## config.mk

```make
export PLATFORM = asap7
export DESIGN_NAME = soml_hq_sched_flat
export DESIGN_NICKNAME = d
export VERILOG_FILES = /design/src/rtl/soml_hq_sched_if.sv /design/src/rtl/soml_hq_sched.sv /design/src/flat_wrapper.sv
export SDC_FILE = /design/constraint.sdc
export NUM_CORES = 1
export LEC_CHECK = 0
export ABC_CLOCK_PERIOD_IN_PS = 343
export BUFFER_PORTS_ARGS = -buffer_cell BUFx2_ASAP7_75t_R
export CELL_PAD_IN_SITES_DETAIL_PLACEMENT = 0
export CELL_PAD_IN_SITES_GLOBAL_PLACEMENT = 1
export CORE_MARGIN = 0.75
export CORE_UTILIZATION = 42
export CORNER = TC
export DETAILED_ROUTE_END_ITERATION = 10
export PLACE_DENSITY = 0.85
export SLEW_MARGIN = 20
export SYNTH_ARGS = -nofsm -noshare
export SYNTH_HDL_FRONTEND = slang
export SYNTH_SLANG_ARGS = --single-unit
export TNS_END_PERCENT = 20
```

## constraint.sdc

```tcl
# times in ps, capacitances in fF
create_clock -name clk -period 343 [get_ports clk]
set_input_delay 17.15 -clock clk [delete_from_list [all_inputs] [get_ports clk]]
set_output_delay 17.15 -clock clk [all_outputs]
set_load 10 [all_outputs]
```

## src/rtl/soml_hq_sched_if.sv

```systemverilog
// Handshake bundle between the decoder controller, the Hq/Dh compute unit
// and the metric store, as seen by the Hq sequencer.
interface soml_hq_sched_if #(
  parameter int NQ = 4,
  parameter int DW = 16
);
  localparam int QW = (NQ > 1) ? $clog2(NQ) : 1;

  logic          req_valid;
  logic          req_ready;
  logic          abort;
  logic          core_start;
  logic          core_ready_hq;
  logic          core_done_dh;
  logic [DW-1:0] core_dh;
  logic [QW-1:0] q_idx;
  logic          dh_wr_en;
  logic [QW-1:0] dh_wr_addr;
  logic [DW-1:0] dh_wr_data;
  logic          busy;
  logic          pass_done;
  logic          err_timeout;
  logic [DW-1:0] dh_min;
  logic [QW-1:0] dh_min_idx;

  modport slave (
    input  req_valid, abort,
    input  core_ready_hq, core_done_dh, core_dh,
    output req_ready, core_start, q_idx,
    output dh_wr_en, dh_wr_addr, dh_wr_data,
    output busy, pass_done, err_timeout,
    output dh_min, dh_min_idx
  );

  modport master (
    output req_valid, abort,
    output core_ready_hq, core_done_dh, core_dh,
    input  req_ready, core_start, q_idx,
    input  dh_wr_en, dh_wr_addr, dh_wr_data,
    input  busy, pass_done, err_timeout,
    input  dh_min, dh_min_idx
  );
endinterface

```

## src/rtl/soml_hq_sched.sv

```systemverilog
// Hq/Dh sequencer: runs NQ compute iterations per request, stores each D_h.
// Optional minimum tracking enabled by defining SOML_SCHED_MIN_TRACK_EN.
module soml_hq_sched #(
  parameter int NQ      = 4,
  parameter int DW      = 16,
  parameter int TIMEOUT = 64,
  parameter int SETTLE  = 1
) (
  input logic           clk,
  input logic           rst,
  soml_hq_sched_if.slave bus
);
  localparam int QW = (NQ > 1) ? $clog2(NQ) : 1;
  localparam int TW = $clog2(TIMEOUT + 1);

  typedef enum logic [2:0] {
    S_IDLE,
    S_LAUNCH,
    S_WAIT,
    S_STORE,
    S_SETTLE,
    S_DONE
  } state_t;

  state_t        state;
  logic [QW-1:0] q;
  logic          hq_prev;
  logic          dh_prev;
  logic          hq_seen;
  logic          dh_seen;
  logic [TW-1:0] to_cnt;
  logic [2:0]    st_cnt;
  logic          start_q;
  logic          wr_q;
  logic          done_q;
  logic          ready_q;
  logic          busy_q;
  logic          err_q;
  logic [DW-1:0] data_q;

  logic hq_rise;
  logic dh_rise;
  logic hq_any;
  logic dh_any;
  logic last_q;
  logic to_hit;
  logic kill;

  assign hq_rise = bus.core_ready_hq & ~hq_prev;
  assign dh_rise = bus.core_done_dh & ~dh_prev;
  assign hq_any  = hq_seen | hq_rise;
  assign dh_any  = dh_seen | dh_rise;
  assign last_q  = (q == QW'(NQ - 1));
  assign to_hit  = (to_cnt == TW'(TIMEOUT - 1));
  assign kill    = bus.abort & (state != S_IDLE);

  // Edge-detect history for the two completion flags.
  always_ff @(posedge clk or negedge rst) begin
    if (!rst) begin
      hq_prev <= 1'b0;
      dh_prev <= 1'b0;
    end else begin
      hq_prev <= bus.core_ready_hq;
      dh_prev <= bus.core_done_dh;
    end
  end

  // Pass sequencer with registered strobes; abort wins over all moves.
  always_ff @(posedge clk or negedge rst) begin
    if (!rst) begin
      state   <= S_IDLE;
      q       <= '0;
      hq_seen <= 1'b0;
      dh_seen <= 1'b0;
      to_cnt  <= '0;
      st_cnt  <= '0;
      start_q <= 1'b0;
      wr_q    <= 1'b0;
      done_q  <= 1'b0;
      ready_q <= 1'b1;
      busy_q  <= 1'b0;
      err_q   <= 1'b0;
      data_q  <= '0;
    end else begin
      start_q <= 1'b0;
      wr_q    <= 1'b0;
      done_q  <= 1'b0;
      if (kill) begin
        state   <= S_IDLE;
        ready_q <= 1'b1;
        busy_q  <= 1'b0;
      end else begin
        unique case (state)
          S_IDLE: begin
            if (bus.req_valid) begin
              state   <= S_LAUNCH;
              q       <= '0;
              err_q   <= 1'b0;
              start_q <= 1'b1;
              ready_q <= 1'b0;
              busy_q  <= 1'b1;
            end
          end
          S_LAUNCH: begin
            hq_seen <= 1'b0;
            dh_seen <= 1'b0;
            to_cnt  <= '0;
            state   <= S_WAIT;
          end
          S_WAIT: begin
            to_cnt <= to_cnt + 1'b1;
            if (hq_rise) hq_seen <= 1'b1;
            if (dh_rise) begin
              dh_seen <= 1'b1;
              if (!dh_seen) data_q <= bus.core_dh;
            end
            if (hq_any && dh_any) begin
              state <= S_STORE;
              wr_q  <= 1'b1;
            end else if (to_hit) begin
              err_q  <= 1'b1;
              state  <= S_DONE;
              done_q <= 1'b1;
            end
          end
          S_STORE: begin
            if (last_q) begin
              state  <= S_DONE;
              done_q <= 1'b1;
            end else begin
              q <= q + 1'b1;
              if (SETTLE == 0) begin
                state   <= S_LAUNCH;
                start_q <= 1'b1;
              end else begin
                state  <= S_SETTLE;
                st_cnt <= '0;
              end
            end
          end
          S_SETTLE: begin
            st_cnt <= st_cnt + 1'b1;
            if (st_cnt == 3'(SETTLE - 1)) begin
              state   <= S_LAUNCH;
              start_q <= 1'b1;
            end
          end
          S_DONE: begin
            state   <= S_IDLE;
            ready_q <= 1'b1;
            busy_q  <= 1'b0;
          end
          default: begin
            state   <= S_IDLE;
            ready_q <= 1'b1;
            busy_q  <= 1'b0;
          end
        endcase
      end
    end
  end

  assign bus.req_ready   = ready_q;
  assign bus.busy        = busy_q;
  assign bus.core_start  = start_q;
  assign bus.q_idx       = q;
  assign bus.dh_wr_addr  = q;
  assign bus.dh_wr_data  = data_q;
  assign bus.dh_wr_en    = wr_q & ~bus.abort;
  assign bus.pass_done   = done_q & ~bus.abort;
  assign bus.err_timeout = err_q;

`ifdef SOML_SCHED_MIN_TRACK_EN
  logic [DW-1:0] run_min;
  logic [QW-1:0] run_idx;
  logic [DW-1:0] min_o;
  logic [QW-1:0] idx_o;

  // Running minimum over stored D_h; published only by a clean DONE.
  always_ff @(posedge clk or negedge rst) begin
    if (!rst) begin
      run_min <= '0;
      run_idx <= '0;
      min_o   <= '0;
      idx_o   <= '0;
    end else if (!kill) begin
      if (state == S_LAUNCH && q == '0) begin
        run_min <= '1;
        run_idx <= '0;
      end else if (state == S_STORE && data_q < run_min) begin
        run_min <= data_q;
        run_idx <= q;
      end
      if (state == S_DONE && !err_q) begin
        min_o <= run_min;
        idx_o <= run_idx;
      end
    end
  end

  assign bus.dh_min     = min_o;
  assign bus.dh_min_idx = idx_o;
`else
  assign bus.dh_min     = '0;
  assign bus.dh_min_idx = '0;
`endif

endmodule

```

## src/flat_wrapper.sv

```systemverilog
// flat-port wrapper written by rule: the top's interface ports become plain ports
module soml_hq_sched_flat 
#(
  parameter int NQ      = 4,
  parameter int DW      = 16,
  parameter int TIMEOUT = 64,
  parameter int SETTLE  = 1
)
  (clk, rst, bus_req_valid, bus_abort, bus_core_ready_hq, bus_core_done_dh, bus_core_dh, bus_req_ready, bus_core_start, bus_q_idx, bus_dh_wr_en, bus_dh_wr_addr, bus_dh_wr_data, bus_busy, bus_pass_done, bus_err_timeout, bus_dh_min, bus_dh_min_idx);
  soml_hq_sched_if #(.NQ(NQ), .DW(DW)) bus_i ();
  input logic clk;
  input logic rst;
  input wire logic [$bits(bus_i.req_valid)-1:0] bus_req_valid;
  input wire logic [$bits(bus_i.abort)-1:0] bus_abort;
  input wire logic [$bits(bus_i.core_ready_hq)-1:0] bus_core_ready_hq;
  input wire logic [$bits(bus_i.core_done_dh)-1:0] bus_core_done_dh;
  input wire logic [$bits(bus_i.core_dh)-1:0] bus_core_dh;
  output wire logic [$bits(bus_i.req_ready)-1:0] bus_req_ready;
  output wire logic [$bits(bus_i.core_start)-1:0] bus_core_start;
  output wire logic [$bits(bus_i.q_idx)-1:0] bus_q_idx;
  output wire logic [$bits(bus_i.dh_wr_en)-1:0] bus_dh_wr_en;
  output wire logic [$bits(bus_i.dh_wr_addr)-1:0] bus_dh_wr_addr;
  output wire logic [$bits(bus_i.dh_wr_data)-1:0] bus_dh_wr_data;
  output wire logic [$bits(bus_i.busy)-1:0] bus_busy;
  output wire logic [$bits(bus_i.pass_done)-1:0] bus_pass_done;
  output wire logic [$bits(bus_i.err_timeout)-1:0] bus_err_timeout;
  output wire logic [$bits(bus_i.dh_min)-1:0] bus_dh_min;
  output wire logic [$bits(bus_i.dh_min_idx)-1:0] bus_dh_min_idx;
  assign bus_i.req_valid = bus_req_valid;
  assign bus_i.abort = bus_abort;
  assign bus_i.core_ready_hq = bus_core_ready_hq;
  assign bus_i.core_done_dh = bus_core_done_dh;
  assign bus_i.core_dh = bus_core_dh;
  assign bus_req_ready = bus_i.req_ready;
  assign bus_core_start = bus_i.core_start;
  assign bus_q_idx = bus_i.q_idx;
  assign bus_dh_wr_en = bus_i.dh_wr_en;
  assign bus_dh_wr_addr = bus_i.dh_wr_addr;
  assign bus_dh_wr_data = bus_i.dh_wr_data;
  assign bus_busy = bus_i.busy;
  assign bus_pass_done = bus_i.pass_done;
  assign bus_err_timeout = bus_i.err_timeout;
  assign bus_dh_min = bus_i.dh_min;
  assign bus_dh_min_idx = bus_i.dh_min_idx;
  soml_hq_sched #(.NQ(NQ), .DW(DW), .TIMEOUT(TIMEOUT), .SETTLE(SETTLE)) u_core (.clk(clk), .rst(rst), .bus(bus_i));
endmodule
```

# [Word-level counts from Yosys, hierarchy flattened]
# Cells that the tools add are included.
[classes] n_addsub=3 n_eq_ne=16 n_mux=38 shift=0 n_lt_le_gt_ge=0 reduce_logical=18 div=0 n_bitwise=12 mul=0
[op_table] cell="$mux W1" n=19
[op_table] cell="$mux W3" n=6
[op_table] cell="$pmux W3 S5" n=1
[op_table] cell="$pmux W1 S2" n=7
[op_table] cell="$pmux W7 S2" n=1
[op_table] cell="$reduce_and A3 Y1" n=4
[op_table] cell="$ne A2 B1 Y1 const B" n=4
[op_table] cell="$reduce_and A4 Y1" n=2
[op_table] cell="$reduce_bool A2 Y1" n=4
[op_table] cell="$add A7 B1 Y7 const B" n=1
[op_table] cell="$eq A7 B6 Y1 const B" n=1
[op_table] cell="$eq A3 B2 Y1 const B" n=2
[op_table] cell="$logic_not A3 Y1" n=2
[op_table] cell="$ne A2 B2 Y1 const B" n=3
[op_table] cell="$pmux W3 S2" n=1
[op_table] cell="$and A1 B1 Y1" n=5
[op_table] cell="$not A1 Y1" n=5
[op_table] cell="$reduce_and A5 Y1" n=1
[op_table] cell="$mux W2" n=2
[op_table] cell="$ne A4 B1 Y1 const B" n=1
[op_table] cell="$pmux W2 S2" n=1
[op_table] cell="$reduce_and A2 Y1" n=2
[op_table] cell="$reduce_or A4 Y1" n=1
[op_table] cell="$add A3 B1 Y3 const B" n=1
[op_table] cell="9 further kinds" n=10
[word_totals] register_bits=41 rom_bits=0 ramBits=0 word_cells=102 latch_bits=0 out_inout_bits=44 memories=0

# [Depth between registers and ports, before layout]
# Gate-level depths: netlist (run 1).
[depth] word_depth=7 depth_mapped=6 ltp_nobuf=4

# [Worst setup path before layout (run 1)]
# OpenSTA, ideal clock, no wires.
[synth_timing] kind="reg2reg" start="reg u_core.to_cnt[0]" end="reg u_core.err_q (netlist: u_core.bus.err_timeout)" slack_ps=82.3 n_path_buf=0 path_stages_with_launch=5 arrival_ps=233.8 t_required_ps=316.1 path_cell_list="DFFASRHQNx1 > OR4x1 > OR4x1 > OR5x1 > OAI21x1"
[synth_via] elab_chain_cells=3
[synth_lines] item="from (decl)" line_no="soml_hq_sched.sv:31" text="logic [TW-1:0] to_cnt;"
[synth_lines] item="from (signal assigned)" line_no="soml_hq_sched.sv:111" text="to_cnt <= to_cnt + 1'b1;"
[synth_lines] item="$eq A7 B6 Y1" line_no="soml_hq_sched.sv:54" text="assign to_hit = (to_cnt == TW'(TIMEOUT - 1));"
[synth_lines] item="$ne A2 B1 Y1 (no line)"
[synth_lines] item="$reduce_and A5 Y1 (no line)"
[synth_lines] item="to (signal assigned)" line_no="soml_hq_sched.sv:82" text="err_q <= 1'b0;"
[synth_lines] item="to (signal assigned)" line_no="soml_hq_sched.sv:98" text="err_q <= 1'b0;"
[synth_lines] item="to (signal assigned)" line_no="soml_hq_sched.sv:121" text="err_q <= 1'b1;"
[synth_lines] item="to (decl)" line_no="soml_hq_sched.sv:38" text="logic err_q;"
# No other way between the ends.
# A chain may end at the register's enable or synchronous reset.

# [Final worst setup path (run 1)]
[layout_timing] start="reg u_core.state[1]" end="reg u_core.data_q[5] (netlist: u_core.bus.dh_wr_data[5])"
[layout_via] elab_chain_cells=4
[layout_lines] item="from (decl)" line_no="soml_hq_sched.sv:25" text="state_t state;"
[layout_lines] item="from (signal assigned)" line_no="soml_hq_sched.sv:71" text="state <= S_IDLE;"
[layout_lines] item="from (signal assigned)" line_no="soml_hq_sched.sv:89" text="state <= S_IDLE;"
[layout_lines] item="from (signal assigned)" line_no="soml_hq_sched.sv:96" text="state <= S_LAUNCH;"
[layout_lines] item="$reduce_bool A3 Y1" line_no="soml_hq_sched.sv:55" text="assign kill = bus.abort & (state != S_IDLE);"
[layout_lines] item="$and A1 B1 Y1" line_no="soml_hq_sched.sv:55"
[layout_lines] item="$not A1 Y1 (no line)"
[layout_lines] item="$reduce_and A4 Y1 (no line) *"
[layout_lines] item="to (signal assigned)" line_no="soml_hq_sched.sv:115" text="if (!dh_seen) data_q <= bus.core_dh;"
[layout_lines] item="to (decl)" line_no="soml_hq_sched.sv:39" text="logic [DW-1:0] data_q;"
# Every way passes the cells marked *; elsewhere a longest branch is shown, timed or not.

==> flow_summary_export.csv, run 1 <==
group,metric,value,unit
outcome,status,"finished, final reports clean",
timing,fin_tns_setup,0,ps
global_routing,track_usage,7.172,%
drt,drc,0,
global_routing,grt_max_degree,42,
clock_tree,root_buffer,"BUFx2",
worst_setup_path,critPathBufInv,1,
layout,layout_commonest_cell,"BUFx2",
clock_tree,cts_buffer_depth,2,
layout,final_cell_mix,"BUFx2 (79), DFFASRHQNx1 (41), TIEHIx1 (41)",
layout,nets,364,
die,dieArea,106.6,sq um
die,die_h,10.33,um
drt,dr.pass1.iters,3,
clock_tree,insertion_delay,55,ps
global_routing,grt_remaining_overflow,0,
timing,clock.fmax,3602,MHz
die,io_pins,66,
yosys,synth.area.top_cells,"DFFASRHQNx1 (48%), BUFx2 (6.2%), AO21x1 (5.9%)",
timing,worst_pin_slew,197.2,ps
clock_tree,clk_pin_slew,39,ps
pwr,vdd_ir_drop_max,3.634,mV
worst_setup_path,cp_slowest_stage_delay,97,ps
timing,slew_headroom,38.36,%
yosys,yosysTopAreaCellShare,47.50,%
layout,diodes,0,
timing,finalCritPeriodShare,80.94,%
drt,drt_iter0_markers,75,
worst_setup_path,ff2ff_setup_slack,65,ps
timing,drv_slew,0,
worst_setup_path,crit_chain,"INVx3 > AND5x2 > NAND2x2 > AO21x1",
worst_setup_path,worstPathArrival,331,ps
flow_run,drv_cap,0,
pwr,p_per_area,15720,nW/um^2
timing,period_needed,277.6,ps
pwr,p_leak,0.02697,uW
timing,hold_slack,1.790,ps
clock_tree,postCtsResizedCells,0,
clock_tree,clock_sinks,41,
clock_tree,numCtsBuffers,5,
placement,post-dp-hpwl,429.2,um
worst_setup_path,criticalPathCategory,"flip-flop to flip-flop",
yosys,avgSynthCellArea,0.1404,sq um
global_routing,grt_pass1_vias,2352,
yosys,postSynthCellCount,233,
yosys,yosysUniqueCellTypes,38,
worst_setup_path,crit_path_start_kind,"flip-flop",
yosys,yosysWarningCount,1,
drt,vias,2434,
drt,via_per_inst,5.980,
die,die_x,10.33,um
layout,area_delta_synth_final,25.27,%
worst_setup_path,crit_family,"simple AND/OR/NAND/NOR gates",
clock_tree,cts_setup_buffers,0,
die,row_count,32,
placement,place_congestion,0.5523,
worst_setup_path,required,396,ps
clock_tree,cts_tree,"done",
yosys,synthArstFlopShare,100.0,%
die,start_util,43.02,%
die,core,76.05,sq um
worst_setup_path,cp_max_fo,18,
timing,hold_viol,0,
yosys,yosysSeqAreaShare,47.50,%
layout,drive_above_1_share,33.53,%
yosys,ys_ff_latch,41,
global_routing,grt_pass1_wl,1018,um
drt,wirelength,593,um
timing,rsz0062_at_grt,"no",
drt,wire_per_inst,1.457,um
timing,clock_skew,5.457,ps
clock_tree,htreeDepth,2,
drt,postRouteAntennaNets,0,
min_path,min_path_type,"primary input to async pin",
timing,setup_violations,0,
yosys,syn_area,32.72,sq um
placement,port_buffers,47,
yosys,synth_top_area_cell,"DFFASRHQNx1",
yosys,synth_top_flop_cell,"DFFASRHQNx1",
worst_setup_path,end_kind,"flip-flop",
worst_setup_path,slowest_stage,"DFFASRHQNx1",
==> where the power goes <==
part	internal (uW)	leakage (uW)	switching (uW)
clock network	27.3	0.000759	48.0
logic	113	0.0198	234
registers	179	0.00638	42.5
==> cells in the mapped netlist (all sizes together) (5+ instances only) <==
library cell  instances
AND2                  9
AO21                 22
NAND2                 7
OR3                   8
NOR2                  8
BUF                  32
INV                  33
OAI21                 6
DFFASRHQN            41
AND3                 21
OA21                  6
OR4                   5
==> state kept, by name, indices dropped and copies added, names as in the netlist <==
name                    count
u_core.st_cnt               3
u_core.hq_seen              1
u_core.to_cnt               7
u_core.bus.busy             1
u_core.bus.req_ready        1
u_core.wr_q                 1
u_core.done_q               1
u_core.dh_seen              1
u_core.dh_prev              1
u_core.bus.dh_wr_data      16
u_core.hq_prev              1
u_core.bus.core_start       1
u_core.bus.err_timeout      1
u_core.bus.dh_wr_addr       2
u_core.state                3
==> path summary, 6_finish.rpt <==
| path | from | endpoint | depth (start not counted) |
|---|---|---|---|
| worst min-delay path | rst | u_core.bus.dh_wr_addr[0]$_DFFE_PN0P_ | 2 |
| max in group asynchronous | rst | u_core.bus.req_ready$_DFFE_PN1P_ | 2 |
| worst max-delay path | u_core.state[1]$_DFFE_PN0P_ | u_core.bus.dh_wr_data[5]$_DFFE_PN0P_ | 4 |
| worst max register to register | u_core.state[1]$_DFFE_PN0P_ | u_core.bus.dh_wr_data[5]$_DFFE_PN0P_ | 4 |
| worst min register to register | u_core.bus.err_timeout$_DFFE_PN0P_ | u_core.bus.err_timeout$_DFFE_PN0P_ | 1 |
| min in group clk | bus_core_dh[7] | u_core.bus.dh_wr_data[7]$_DFFE_PN0P_ | 4 |
==> area by class of cell <==
type	instances	area, sq um
Tap cell	64	1.866
Sequential cell	41	15.54
Clock inverter	2	0.1604
Multi-Input combinational cell	125	13.15
Timing Repair Buffer	77	5.657
Fill cell	436	35.06
Clock buffer	6	0.5395
Tie cell	59	2.581
Inverter	33	1.487
==> layer usage <==
| layer | up-vias | track usage, % | wire [um] |
|---|---|---|---|
| M2 | 1309 | 15.13 | 225 |
| M3 | 154 | 14.66 | 294 |
| M6 | 0 | 0 | 0 |
| M1 | 924 | - | - |
| M5 | 0 | 2.773 | 25 |
| M4 | 47 | 2.360 | 47 |
| M7 | - | 0 | 0 |
==> metrics by stage <==
step,total power (uW),area (sq um),utilization [%],std cells,setup WS [ps]
after floorplan,524.4,35.21,-,290,82.26
after global placement,566.3,38.32,50.38,372,73.84
after detailed placement,568.6,38.32,50.38,372,69.25
after CTS,646.5,40.91,53.80,406,67.61
after global routing,667.7,40.98,53.89,407,56.75
final,644.4,40.98,53.89,407,65.36
==> repair_timing <==
| item | in CTS | in global routing |
|---|---|---|
| hold buffers | 26 | 1 |
| hold endpoints to repair | 61 | 1 |
| setup endpoints to repair | 0 | 0 |
==> cell families after synthesis <==
| family | count (synthesis) | synth area share [%] |
|---|---|---|
| compound gates | 50 | 17.38 |
| buf+inv | 65 | 12.03 |
| xor+xnor | 1 | 0.4902 |
| fa+ha+maj | 2 | 0.8021 |
| other cells | 2 | 0.2674 |
| simple gates | 72 | 21.52 |
| flops | 41 | 47.50 |
No activity file was read; power rests on OpenSTA's default activity.
==> run 2, diff against run 1 <==
--- a/config.mk
+++ b/config.mk
@@ -5,15 +5,15 @@
 export SDC_FILE = /design/constraint.sdc
 export NUM_CORES = 1
 export LEC_CHECK = 0
-export ABC_CLOCK_PERIOD_IN_PS = 343
+export ABC_CLOCK_PERIOD_IN_PS = 250
 export BUFFER_PORTS_ARGS = -buffer_cell BUFx2_ASAP7_75t_R
 export CELL_PAD_IN_SITES_DETAIL_PLACEMENT = 0
 export CELL_PAD_IN_SITES_GLOBAL_PLACEMENT = 1
 export CORE_MARGIN = 0.75
-export CORE_UTILIZATION = 42
+export CORE_UTILIZATION = 38
 export CORNER = TC
 export DETAILED_ROUTE_END_ITERATION = 10
-export PLACE_DENSITY = 0.85
+export PLACE_DENSITY = 0.82
 export SLEW_MARGIN = 20
 export SYNTH_ARGS = -nofsm -noshare
 export SYNTH_HDL_FRONTEND = slang
==> constraint.sdc (replaced) <==
# times in ps, capacitances in fF
create_clock -name clk -period 250 [get_ports clk]
set_input_delay 12.5 -clock clk [delete_from_list [all_inputs] [get_ports clk]]
set_output_delay 12.5 -clock clk [all_outputs]
set_load 10 [all_outputs]
==> flow_summary_export.csv, run 2 (same netlist as run 1, synthesis figures left out) <==
group,metric,value,unit
die,dieArea,116.2,sq um
die,die_x,10.78,um
pwr,p_leak,0.03026,uW
pwr,vdd_ir_drop_max,6.682,mV
placement,place_ws,7.560,ps
clock_tree,numCtsBuffers,5,
drt,via_per_inst,5.802,
timing,worst_pin_slew,103.8,ps
layout,final_cell_mix,"BUFx2 (95), DFFASRHQNx1 (41), TIEHIx1 (41)",
clock_tree,postCtsResizedCells,0,
min_path,min_path_type,"primary input to async pin",
layout,nets,393,
clock_tree,insertion_delay,54,ps
global_routing,grt_max_degree,24,
worst_setup_path,end_kind,"flip-flop",
layout,diodes,0,
placement,post-dp-hpwl,468.5,um
placement,dpl.cell_count,389,
clock_tree,cts_setup_buffers,0,
worst_setup_path,cp_slowest_stage_delay,90,ps
worst_setup_path,crit_chain,"INVx2 > OR4x1 > OA21x2 > NOR3x1",
layout,final_cells,439,
timing,hold_viol,0,
drt,dr.pass1.iters,3,
layout,largest_register_ff_count,16,
drt,postRouteAntennaNets,0,
global_routing,grt_pass1_wl,1031,um
die,row_count,34,
timing,setup_ws,6.778,ps
worst_setup_path,required,286,ps
layout,drive_above_1_share,38.54,%
drt,vias,2547,
timing,setup_violations,0,
timing,drv_slew,0,
global_routing,grt_remaining_overflow,0,
clock_tree,root_buffer,"BUFx2",
pwr,p_per_area,21050,nW/um^2
clock_tree,cts_buffer_depth,2,
flow_run,drv_cap,0,
die,start_util,38.60,%
worst_setup_path,crit_family,"flip-flops",
timing,clock_skew,6.128,ps
drt,wirelength,637,um
worst_setup_path,worstPathArrival,279,ps
layout,layout_commonest_cell,"BUFx2",
die,die_h,10.78,um
clock_tree,clk_pin_slew,38,ps
global_routing,grt_pass1_vias,2399,
timing,clock.fmax,4111,MHz
worst_setup_path,criticalPathCategory,"flip-flop to flip-flop",
worst_setup_path,crit_path_start_kind,"flip-flop",
clock_tree,clock_sinks,41,
placement,place_congestion,0.5453,
die,core,84.77,sq um
die,io_pins,66,
worst_setup_path,critPathBufInv,1,
worst_setup_path,slowest_stage,"DFFASRHQNx1",
timing,rsz0062_at_grt,"no",
timing,finalCritPeriodShare,97.29,%
drt,wire_per_inst,1.451,um
drt,drc,0,
layout,area_delta_synth_final,32.80,%
worst_setup_path,cp_max_fo,9,
drt,drt_iter0_markers,37,
timing,slew_headroom,67.56,%
placement,port_buffers,47,
outcome,status,"finished, final reports clean",
clock_tree,htreeDepth,2,
clock_tree,cts_tree,"done",
timing,period_needed,243.2,ps
global_routing,track_usage,6.873,%
==> run 2: repair_timing <==
item | in CTS | in global routing
endpoints found under the hold margin | 47 | 2
endpoints found under the setup margin | 0 | 0
hold buffers | 41 | 2
==> run 2: layout make-up <==
cell class,count,area (sq um)
multi-input combinational,125,13.15
timing repair buffer,106,8.077
clock inverter,1,0.08748
inverter,33,1.487
clock buffer,6,0.5395
fill,447,41.32
tap,68,1.983
tie,59,2.581
sequential,41,15.54
==> run 2: routing by layer <==
layer,GRT usage (%),routed length (um),part of all wire (%),vias to the layer above
M4,1.891,49,7.7,46
M2,15.72,245,38,1359
M7,0,0,0,-
M5,2.226,32,5.0,0
M6,0,0,0,0
M3,13.80,310,49,161
M1,-,-,-,981
==> run 2: final timing paths <==
check | start | slack [ps] | endpoint | cells past startpoint
min in group clk | bus_core_done_dh | 6 | u_core.dh_prev$_DFF_PN0_ | 4
worst min-delay path | rst | 3 | u_core.bus.dh_wr_data[11]$_DFFE_PN0P_ | 4
worst max-delay path | u_core.state[0]$_DFFE_PN0P_ | 7 | u_core.to_cnt[1]$_DFFE_PN0P_ | 4
max in group asynchronous | rst | 177 | u_core.bus.req_ready$_DFFE_PN1P_ | 4
worst max register to register | u_core.state[0]$_DFFE_PN0P_ | 7 | u_core.to_cnt[1]$_DFFE_PN0P_ | 4
worst min register to register | u_core.bus.err_timeout$_DFFE_PN0P_ | 54 | u_core.bus.err_timeout$_DFFE_PN0P_ | 1
==> run 2: per-stage QoR <==
stage	TNS, ps	area, sq um	hold slack, ps	power, uW	util [%]
5_1_grt	0	43.45	1.940	945.5	51.26
3_5_place_dp	0	39.69	20.53	809.6	46.82
6_report	0	43.45	2.892	914.4	51.26
4_1_cts	0	43.30	0.02622	916.9	51.08
2_1_floorplan	-8.141	35.21	-14.17	719.4	-
3_3_place_gp	0	39.69	20.35	804.9	46.82
==> run 2: worst register-to-register path: cells and delay by family, from the launching register on <==
family,cells,stage delay (ps)
flops,1,90
compound gates,1,39
buf+inv,1,21
simple gates,2,76
==> run 2: where the power goes <==
group          switching [uW]  internal [uW]  total (uW)
logic                     345            181         526
registers                44.4            246         290
clock network            62.2           35.8        98.0
total                     451            463         914
